## src/rtl/seg_scan_display.sv

```systemverilog
// Time-multiplexed seven-segment scanner with double-buffered digit values,
// hex/decimal decode, leading-zero blanking and per-digit decimal points.
module seg_scan_display #(
  parameter int DIGITS   = 4,
  parameter int PRESCALE = 1000
) (
  input  logic                  clk,
  input  logic                  reset,
  input  logic [4*DIGITS-1:0]   value,
  input  logic                  load,
  input  logic [DIGITS-1:0]     dp,
  input  logic                  hex_mode,
  input  logic                  blank_lz,
  output logic [6:0]            seg,
  output logic                  seg_dp,
  output logic [DIGITS-1:0]     an,
  output logic                  frame_done
);

  localparam int CW = (PRESCALE > 1) ? $clog2(PRESCALE) : 1;
  localparam int IW = (DIGITS > 1) ? $clog2(DIGITS) : 1;
  localparam logic [CW-1:0] CNT_LAST = CW'(PRESCALE - 1);
  localparam logic [IW-1:0] IDX_LAST = IW'(DIGITS - 1);

  // Segment vectors are {G,F,E,D,C,B,A}; codes 10-15 show "-" outside hex mode.
  function automatic logic [6:0] decode(input logic [3:0] code, input logic hex);
    logic [6:0] s;
    case (code)
      4'd0:    s = 7'b0111111;
      4'd1:    s = 7'b0000110;
      4'd2:    s = 7'b1011011;
      4'd3:    s = 7'b1001111;
      4'd4:    s = 7'b1100110;
      4'd5:    s = 7'b1101101;
      4'd6:    s = 7'b1111101;
      4'd7:    s = 7'b0000111;
      4'd8:    s = 7'b1111111;
      4'd9:    s = 7'b1101111;
      4'd10:   s = hex ? 7'b1110111 : 7'b1000000;
      4'd11:   s = hex ? 7'b1111100 : 7'b1000000;
      4'd12:   s = hex ? 7'b0111001 : 7'b1000000;
      4'd13:   s = hex ? 7'b1011110 : 7'b1000000;
      4'd14:   s = hex ? 7'b1111001 : 7'b1000000;
      default: s = hex ? 7'b1110001 : 7'b1000000;
    endcase
    return s;
  endfunction

  logic [CW-1:0]          cnt_q, cnt_d;
  logic [IW-1:0]          idx_q, idx_d;
  logic [4*DIGITS-1:0]    pend_val_q, pend_val_d;
  logic [DIGITS-1:0]      pend_dp_q, pend_dp_d;
  logic [4*DIGITS-1:0]    act_val_q, act_val_d;
  logic [DIGITS-1:0]      act_dp_q, act_dp_d;
  logic                   wrap_q, wrap_d;
  logic [6:0]             seg_q, seg_d;
  logic                   seg_dp_q, seg_dp_d;
  logic [DIGITS-1:0]      an_q, an_d;
  logic                   frame_done_q, frame_done_d;

  logic                   slot_end;
  logic                   frame_end;
  logic [3:0]             nib;
  logic [3:0]             code;
  logic                   cur_dp;
  logic                   lz_run;
  logic                   blank;

  always_comb begin
    slot_end   = (cnt_q == CNT_LAST);
    frame_end  = slot_end && (idx_q == IDX_LAST);

    cnt_d      = slot_end ? '0 : cnt_q + CW'(1);
    idx_d      = idx_q;
    if (slot_end) idx_d = (idx_q == IDX_LAST) ? '0 : idx_q + IW'(1);

    pend_val_d = load ? value : pend_val_q;
    pend_dp_d  = load ? dp    : pend_dp_q;

    // A load coinciding with the frame boundary bypasses the pending buffer.
    act_val_d  = act_val_q;
    act_dp_d   = act_dp_q;
    if (frame_end) begin
      act_val_d = load ? value : pend_val_q;
      act_dp_d  = load ? dp    : pend_dp_q;
    end

    // frame_done lines up with the first output cycle of the new digit-0 slot.
    wrap_d       = frame_end;
    frame_done_d = wrap_q;

    nib    = '0;
    cur_dp = 1'b0;
    lz_run = 1'b1;
    blank  = 1'b0;
    for (int k = DIGITS - 1; k >= 0; k--) begin
      lz_run = lz_run && (act_val_q[4*k +: 4] == 4'd0);
      if (idx_q == IW'(k)) begin
        nib    = act_val_q[4*k +: 4];
        cur_dp = act_dp_q[k];
        blank  = blank_lz && (k != 0) && lz_run;
      end
    end

    // Nibbles arrive MSB-first in the low bit position.
    code     = {nib[0], nib[1], nib[2], nib[3]};
    seg_d    = blank ? 7'b0000000 : decode(code, hex_mode);
    seg_dp_d = cur_dp;

    for (int k = 0; k < DIGITS; k++) begin
      an_d[k] = (cnt_q != '0) && (idx_q == IW'(k));
    end
  end

  always_ff @(posedge clk) begin
    if (reset) begin
      cnt_q        <= '0;
      idx_q        <= '0;
      pend_val_q   <= '0;
      pend_dp_q    <= '0;
      act_val_q    <= '0;
      act_dp_q     <= '0;
      wrap_q       <= 1'b0;
      seg_q        <= '0;
      seg_dp_q     <= 1'b0;
      an_q         <= '0;
      frame_done_q <= 1'b0;
    end else begin
      cnt_q        <= cnt_d;
      idx_q        <= idx_d;
      pend_val_q   <= pend_val_d;
      pend_dp_q    <= pend_dp_d;
      act_val_q    <= act_val_d;
      act_dp_q     <= act_dp_d;
      wrap_q       <= wrap_d;
      seg_q        <= seg_d;
      seg_dp_q     <= seg_dp_d;
      an_q         <= an_d;
      frame_done_q <= frame_done_d;
    end
  end

  assign seg        = seg_q;
  assign seg_dp     = seg_dp_q;
  assign an         = an_q;
  assign frame_done = frame_done_q;

endmodule

```

## config.mk

```make
export PLATFORM = asap7
export DESIGN_NAME = seg_scan_display
export DESIGN_NICKNAME = d
export VERILOG_FILES = /design/src/rtl/seg_scan_display.sv
export SDC_FILE = /design/constraint.sdc
export NUM_CORES = 1
export LEC_CHECK = 0
export BUFFER_PORTS_ARGS = -buffer_cell BUFx2_ASAP7_75t_R
export CORE_AREA = 2 2 11.6 11.8
export CORNER = TC
export DETAILED_ROUTE_END_ITERATION = 8
export DIE_AREA = 0 0 13.6 13.8
export GPL_TIMING_DRIVEN = 0
export PLACE_DENSITY = 0.76
export SLEW_MARGIN = 20
export SYNTH_ARGS = -nofsm -noshare
export SYNTH_HDL_FRONTEND = slang
export SYNTH_SLANG_ARGS = --single-unit
```

## constraint.sdc

```tcl
# times in ps, capacitances in fF
create_clock -name clk -period 290 [get_ports clk]
set_input_delay 58 -clock clk [delete_from_list [all_inputs] [get_ports clk]]
set_output_delay 58 -clock clk [all_outputs]
set_load 1 [all_outputs]
```

# == After elaboration in Yosys (flattened, before gate mapping) ==
# Index checks and enable logic that the tools add are counted.
# op_classes
n_addsub,2
n_eq_ne,18
muxes,22
n_reduce_logical,18
# op_table
cell,n
$pmux 7 s15,1
$eq 4x4->1 const B,7
$mux 6,4
$mux 4,5
$eq 4x3->1 const B,4
$logic_not 4->1,4
$mux 16,1
$add 10x1->10 const B,1
$eq 10x10->1 const B,1
$logic_and 1x1->1,10
$reduce_bool 10->1,1
$eq 4x2->1 const B,2
$mux 1,8
$mux 7,1
$mux 5,1
$eq 2x2->1 const B,2
$eq 4x1->1 const B,1
$reduce_or 2->1,2
$add 2x1->2 const B,1
$eq 2x1->1 const B,1
$logic_not 2->1,1
$mux 2,1
# word_totals
reg_bits,66
input_bits,25
out_inout_bits,13
elab_cells,71

# == Logic depth before layout (Yosys ltp) ==
# Gate-level depths: netlist of the first run.
# logic_depth
word_depth,7
depth_mapped,7

# == Worst setup path after synthesis of the first run ==
# No wires, ideal clock.
# synth_path
path_kind,register -> register
from,register cnt_q[0]
to,register act_dp_q[0]
setup_time_ps,20.2
arrival_ps,268.6
setup_slack_ps,1.2
stages_incl_launch_ff,6
n_path_buf,1
synth_period_minus_slack_ps,288.8
path_cell_list,DFFHQNx1 OR3x1 OR4x1 NOR3x2 BUFx2 OA211x2
# synth_between
elab_chain_cells,2
# synth_lines
item,line,rtl
from (decl),49,"logic [CW-1:0] cnt_q, cnt_d;"
from (signal assigned),129,cnt_q <= cnt_d;
$eq 10x10->1,70,slot_end = (cnt_q == CNT_LAST);
$logic_and 1x1->1,71,frame_end = slot_end && (idx_q == IDX_LAST);
to (signal assigned),134,act_dp_q <= act_dp_d;
to (decl),54,"logic [DIGITS-1:0] act_dp_q, act_dp_d;"
# Every way passes these cells.
# A chain may end at the register's enable or synchronous reset.

# == Final worst setup path of the first run ==
# layout_path
from,register cnt_q[7]
to,register act_val_q[13]
# layout_between
elab_chain_cells,2
# layout_lines
item,line,rtl
$eq 10x10->1,70,
$logic_and 1x1->1,71,
to (signal assigned),133,act_val_q <= act_val_d;
to (decl),53,"logic [4*DIGITS-1:0] act_val_q, act_val_d;"
# Every way passes these cells.

==> qor.txt, run 1 <==
outcome = completed
CTS clock-pin slew for the worst setup and hold paths = 38 ps
R2R Path Start = cnt_q[7]
row cnt = 35
Fillers = 466
Warnings, synthesis = 1
smallest hold slack = 24.89 ps
Area growth syn-to-layout = 18.59%
DRC viols = 0
worst-case vdd ir drop = 3.453 mV
global-route wire length before repair = 1297 um
cell area after synthesis = 46.99 um^2
setup ws final = 5.043 ps
Mapped Avg Cell Area = 0.1378 um^2
slowest CP cell = DFFHQNx1
critical path required time = 349 ps
commonest cells after routing, fill and taps aside = 65 x DFFHQNx1, 55 x BUFx2, 38 x NAND2x1, 35 x INVx1, 25 x OA21x2
dpl cells = 447
Synthesized Nets = 366
HPWL Detailed = 603.2 um
Port Buffers = 36
Via density = 6.322
antenna-violating nets left = 0
vias in the first global route = 2819
Die Wd = 13.60 um
Mapped Cells = 341
die area = 187.7 um^2
largest net degree at the start of global routing = 20
CP Cell Sequence = OR4x1 -> OR4x2 -> OR3x2 -> NAND2x2 -> BUFx6f -> AOI22x1
First DRT Iteration DRCs = 87
maxcap violations = 0
path type of the worst min-delay path = in2reg
ranking of synthesized cells by area = DFFHQNx1 41%, NAND2x1 7.3%, OA21x2 5.4%
Synth area leader = DFFHQNx1
Synth Register Bits = 66
Avg WL per Cell = 1.662 um
leak pwr = 55.65 nW
max_slew headroom = 75.02%
H-tree depth = 3
CTS tree = built
most common cell after layout, fill and taps aside = DFFHQNx1
WS Path Type = reg2reg
clock buffer count from CTS = 9
initial core utilization = 52.32%
max incr delay on CP = 68 ps
CTS Hold Bufs = 0
non-filler cells, final = 479
Power Density = 9864 nW/um^2
Global Route Usage Sum = 5.157%
Hold Path Origin = value[3]
Layout Utilization = 62.05%
clock skew = 6.187 ps
top cell type's share of synthesized area = 40.96%
post-layout min period = 285.0 ps
Crit. End Element = register
fmax = 3509 MHz
critical path fanouts, max = 10
Core Region = 89.81 um^2
Worst-Margin Slew = 79.92 ps
post-synthesis sequential area ratio = 40.96%
layout cell share with drive strength beyond 1 = 46.21%
layout net count = 429
pre-CTS WS = -18.53 ps
CP top delay family = simple AND/OR/NAND/NOR gates
clk buf depth = 2
DRT Wirelength = 796 um
detailed-route via count = 3028
Clock Tree Root = BUFx2
chip height = 13.80 um
Arrival @ worst endpoint = 344 ps
RSZ-0062 raised after global routing = yes
Netlist cell types = 34
Critical Path Start = cnt_q[7]
grt ovf = 0
worst skew pair latency = 64 ps
GP Congestion = 0.5718
final hold vios = 0
Final Setup Violations = 0
CP startpoint kind = register
antenna fix cells = 0
CP Buf/Inv Count = 1
TritonCTS Sinks = 66
Final Max Tran Viols = 0
TritonRoute pass-1 iters = 3
final cycle utilization of the critical path = 98.26%
io pins = 38
[worst register-to-register path, stage delays in order (launching register included)]
cell and delay (ps):
DFFHQNx1 68, OR4x1 42, OR4x2 56, OR3x2 50, NAND2x2 20, BUFx6f 28
AOI22x1 15
[synthesized netlist by cell type]
library cell  count
AND5x1            1
DFFHQNx1         66
AOI21x1           1
INVx2             1
XOR2x2            2
OR5x1             1
AO31x2            1
BUFx2            14
AO32x1            1
XNOR2x2           1
OA31x2            4
BUFx4f            2
AOI211x1          8
NOR2x2            1
AOI22x1          17
AND3x1           13
OR2x2            15
OR3x2             1
OA211x2          18
INVx1            36
AO211x2           8
BUFx6f            1
OA21x2           25
NAND2x2           1
AO21x1           12
OR3x1             2
OA22x2            1
OAI21x1           1
OR4x1             6
NOR3x2            1
AND4x1            8
NOR2x1           13
NAND2x1          39
AND2x2           19
[cells by family after synthesis]
logic type      Yosys count  synth area share, %
compound gates           97                27.77
xor+xnor                  3                1.024
buf+inv                  54                6.454
flops                    66                40.96
simple gates            121                23.80
[where the power goes]
| part | internal, mW | switching [mW] |
|---|---|---|
| sequential | 0.274 | 0.00220 |
| combinational | 0.0223 | 0.0225 |
| clock | 0.125 | 0.104 |
[flip-flops by register name (all words and copies together), names as in the netlist]
signal / cells
act_dp_q: 4
act_val_q: 16
an: 4
cnt_q: 10
frame_done: 1
frame_done_d: 1
idx_q: 2
pend_dp_q: 4
pend_val_q: 16
seg: 7
seg_dp: 1
[area by class of cell]
type | count | area (um^2) | area share [%]
clock inverters | 3 | 0.2624 | 0.4710
repair buffers | 53 | 4.345 | 7.797
flip-flops and latches | 66 | 19.26 | 34.56
inverters | 37 | 1.648 | 2.957
well taps | 70 | 2.041 | 3.663
clock buffers | 13 | 1.852 | 3.323
plain buffers | 16 | 1.516 | 2.721
multi-input cells | 221 | 24.80 | 44.51
[routing by layer]
metal / wire length (um) / up-vias / track usage, %
M4: 64 / 25 / 2.475
M3: 365 / 126 / 9.525
M7: 0 / - / 0
M6: 0 / 0 / 0
M2: 342 / 1573 / 11.60
M1: - / 1304 / -
M5: 24 / 0 / 1.745
[stage by stage]
stage / setup TNS (ps) / power [mW] / cell area (um^2)
floorplan: 0 / 0.3196 / 46.99
global placement: -286.5 / 0.3309 / 51.66
detailed placement: -311.4 / 0.3313 / 51.66
CTS: 0 / 0.5522 / 54.78
global route: -2.247 / 0.5644 / 55.72
finish: 0 / 0.5497 / 55.72
[worst paths after layout]
kind | endpoint | cells after the start | slack, ps
worst max register to register | act_val_q[13] | 6 | 5
worst min-delay path | pend_val_q[3] | 4 | 25
worst min register to register | frame_done | 1 | 49
worst max-delay path | act_val_q[13] | 6 | 5
[timing repair]
item                                    CTS  global route
endpoints found under the setup margin   26            17
pin swaps                                 2             5
setup buffers                             9             8
gates resized for setup                   5             7
hold endpoints to repair                  0             0
(Power assumes the default switching activity.)
==> run 2, diff against run 1 <==
Settings changed: PLACE_DENSITY 0.76 to 0.87.
==> run 2 against run 1 <==
Register-to-register slack got worse by 2 ps. Die area did not move. Clock power fell by 21%. First-iteration DRC count fell by 45%. Count of clock-buffer cells in the layout rose by 1. Global-route usage rose by 0.12 points. Routed wire length rose by 2.0%. Sequential power barely moved. Fmax fell by 0.66%. Sequential cell count did not move. Setup slack got worse by 1.9 ps. Highest routed layer unchanged.
==> qor.txt, run 2 (synthesis results as in run 1) <==
final cycle utilization of the critical path = 98.91% (was 98.26%)
H-tree depth = 3 (unchanged)
biggest registers after layout = act_val_q (16), pend_val_q (16), cnt_q (10) (unchanged)
layout net count = 434 (was 429)
Final Max Tran Viols = 0 (unchanged)
Setup TNS = 0 ps (unchanged)
Via density = 6.508 (was 6.322)
Power Density = 9052 nW/um^2 (was 9864 nW/um^2)
outcome = completed (unchanged)
antenna-violating nets left = 0 (unchanged)
DRT Wirelength = 812 um (was 796 um)
leak pwr = 55.51 nW (was 55.65 nW)
CTS Hold Bufs = 0 (unchanged)
die area = 187.7 um^2 (unchanged)
detailed-route via count = 3137 (was 3028)
global-route wire length before repair = 1331 um (was 1297 um)
commonest cells after routing, fill and taps aside = 65 x DFFHQNx1, 56 x BUFx2, 38 x NAND2x1, 35 x INVx1, 25 x OA21x2 (was 65 x DFFHQNx1, 55 x BUFx2, 38 x NAND2x1, 35 x INVx1, 25 x OA21x2)
io pins = 38 (unchanged)
layout cell share with drive strength beyond 1 = 46.60% (was 46.21%)
maxcap violations = 0 (unchanged)
initial core utilization = 52.32% (unchanged)
path type of the worst min-delay path = in2reg (unchanged)
WS Path Type = reg2reg (unchanged)
vias in the first global route = 2859 (was 2819)
DRC viols = 0 (unchanged)
TritonCTS Sinks = 66 (unchanged)
row cnt = 35 (unchanged)
Avg WL per Cell = 1.685 um (was 1.662 um)
fmax = 3486 MHz (was 3509 MHz)
TritonRoute pass-1 iters = 4 (was 3)
Die Wd = 13.60 um (unchanged)
post-layout min period = 286.8 ps (was 285.0 ps)
grt ovf = 0 (unchanged)
RSZ-0062 raised after global routing = no (was yes)
clk buf depth = 2 (unchanged)
clock buffer count from CTS = 9 (unchanged)
clock skew = 6.351 ps (was 6.187 ps)
worst skew pair latency = 62 ps (was 64 ps)
largest net degree at the start of global routing = 11 (was 20)
First DRT Iteration DRCs = 48 (was 87)
antenna fix cells = 0 (unchanged)
critical path required time = 338 ps (was 349 ps)
Port Buffers = 36 (unchanged)
HPWL Detailed = 616 um (was 603.2 um)
Arrival @ worst endpoint = 335 ps (was 344 ps)
Core Region = 89.81 um^2 (unchanged)
Area growth syn-to-layout = 18.24% (was 18.59%)
Final Setup Violations = 0 (unchanged)
Worst-Margin Slew = 63.23 ps (was 79.92 ps)
CTS clock-pin slew for the worst setup and hold paths = 33 ps (was 38 ps)
total power = 503.0 uW (was 549.7 uW)
CTS tree = built (unchanged)
Crit. End Element = register (unchanged)
most common cell after layout, fill and taps aside = DFFHQNx1 (unchanged)
critical path fanouts, max = 10 (unchanged)
CP startpoint kind = register (unchanged)
Global Route Usage Sum = 5.280% (was 5.157%)
chip height = 13.80 um (unchanged)
final hold vios = 0 (unchanged)
max_slew headroom = 80.24% (was 75.02%)
Clock Tree Root = BUFx2 (unchanged)
GP Congestion = 0.5694 (was 0.5718)
worst-case vdd ir drop = 3.584 mV (was 3.453 mV)
-- run 2: layer usage --
layer	routed length [um]	GRT usage, %	vias up
M5	31	1.980	0
M6	0	0	0
M7	0	0	-
M4	60	2.177	25
M2	332	11.55	1658
M3	388	10.14	141
M1	-	-	1313
-- run 2: cell type report --
type / instances / area (um^2)
well taps: 70 / 2.041
flip-flops and latches: 66 / 19.26
repair buffers: 57 / 4.695
inverters: 37 / 1.648
plain buffers: 17 / 1.531
multi-input cells: 221 / 24.80
clock buffers: 14 / 1.589
fillers: 432 / 34.25
-- run 2: worst max-delay path, cell delays in order, from the launching register on --
cell and delay [ps]:
DFFHQNx2 78, BUFx4f 34, AND2x2 27, AO211x2 37, AND4x2 46, OA21x2 25
OA31x2 27
-- run 2: timing repair --
item                       4_1_cts  5_1_grt
gates resized for setup          3        8
setup buffers                   13        8
pin swaps                        3        6
setup endpoints to repair       26       17
gates cloned                     0        0
-- run 2: power by group --
part           internal [mW]  switching [mW]
registers              0.274         0.00220
logic                 0.0223          0.0227
clock network         0.0946          0.0872
total                  0.391           0.112
-- run 2: final timing paths --
kind	startpoint	to	slack [ps]	cells after the start
setup / recovery	idx_q[1]	seg[5]	3	6
hold / removal	value[8]	pend_val_q[8]	30	4
setup reg to reg	idx_q[1]	seg[5]	3	6
hold reg to reg	frame_done_d	frame_done	46	1
-- run 2: through the flow --
step / hold slack (ps) / setup slack, ps / cells / util (%) / instance area (um^2)
after detailed placement: 51.52 / -18.29 / 447 / 57.52 / 51.66
after global placement: 49.69 / -17.63 / 447 / 57.52 / 51.66
final: 30.22 / 3.164 / 482 / 61.87 / 55.56
after floorplan: 48.86 / 1.219 / 341 / - / 46.99
after global routing: 25.06 / 0.9564 / 482 / 61.87 / 55.56
after CTS: 27.93 / 1.799 / 474 / 60.73 / 54.54
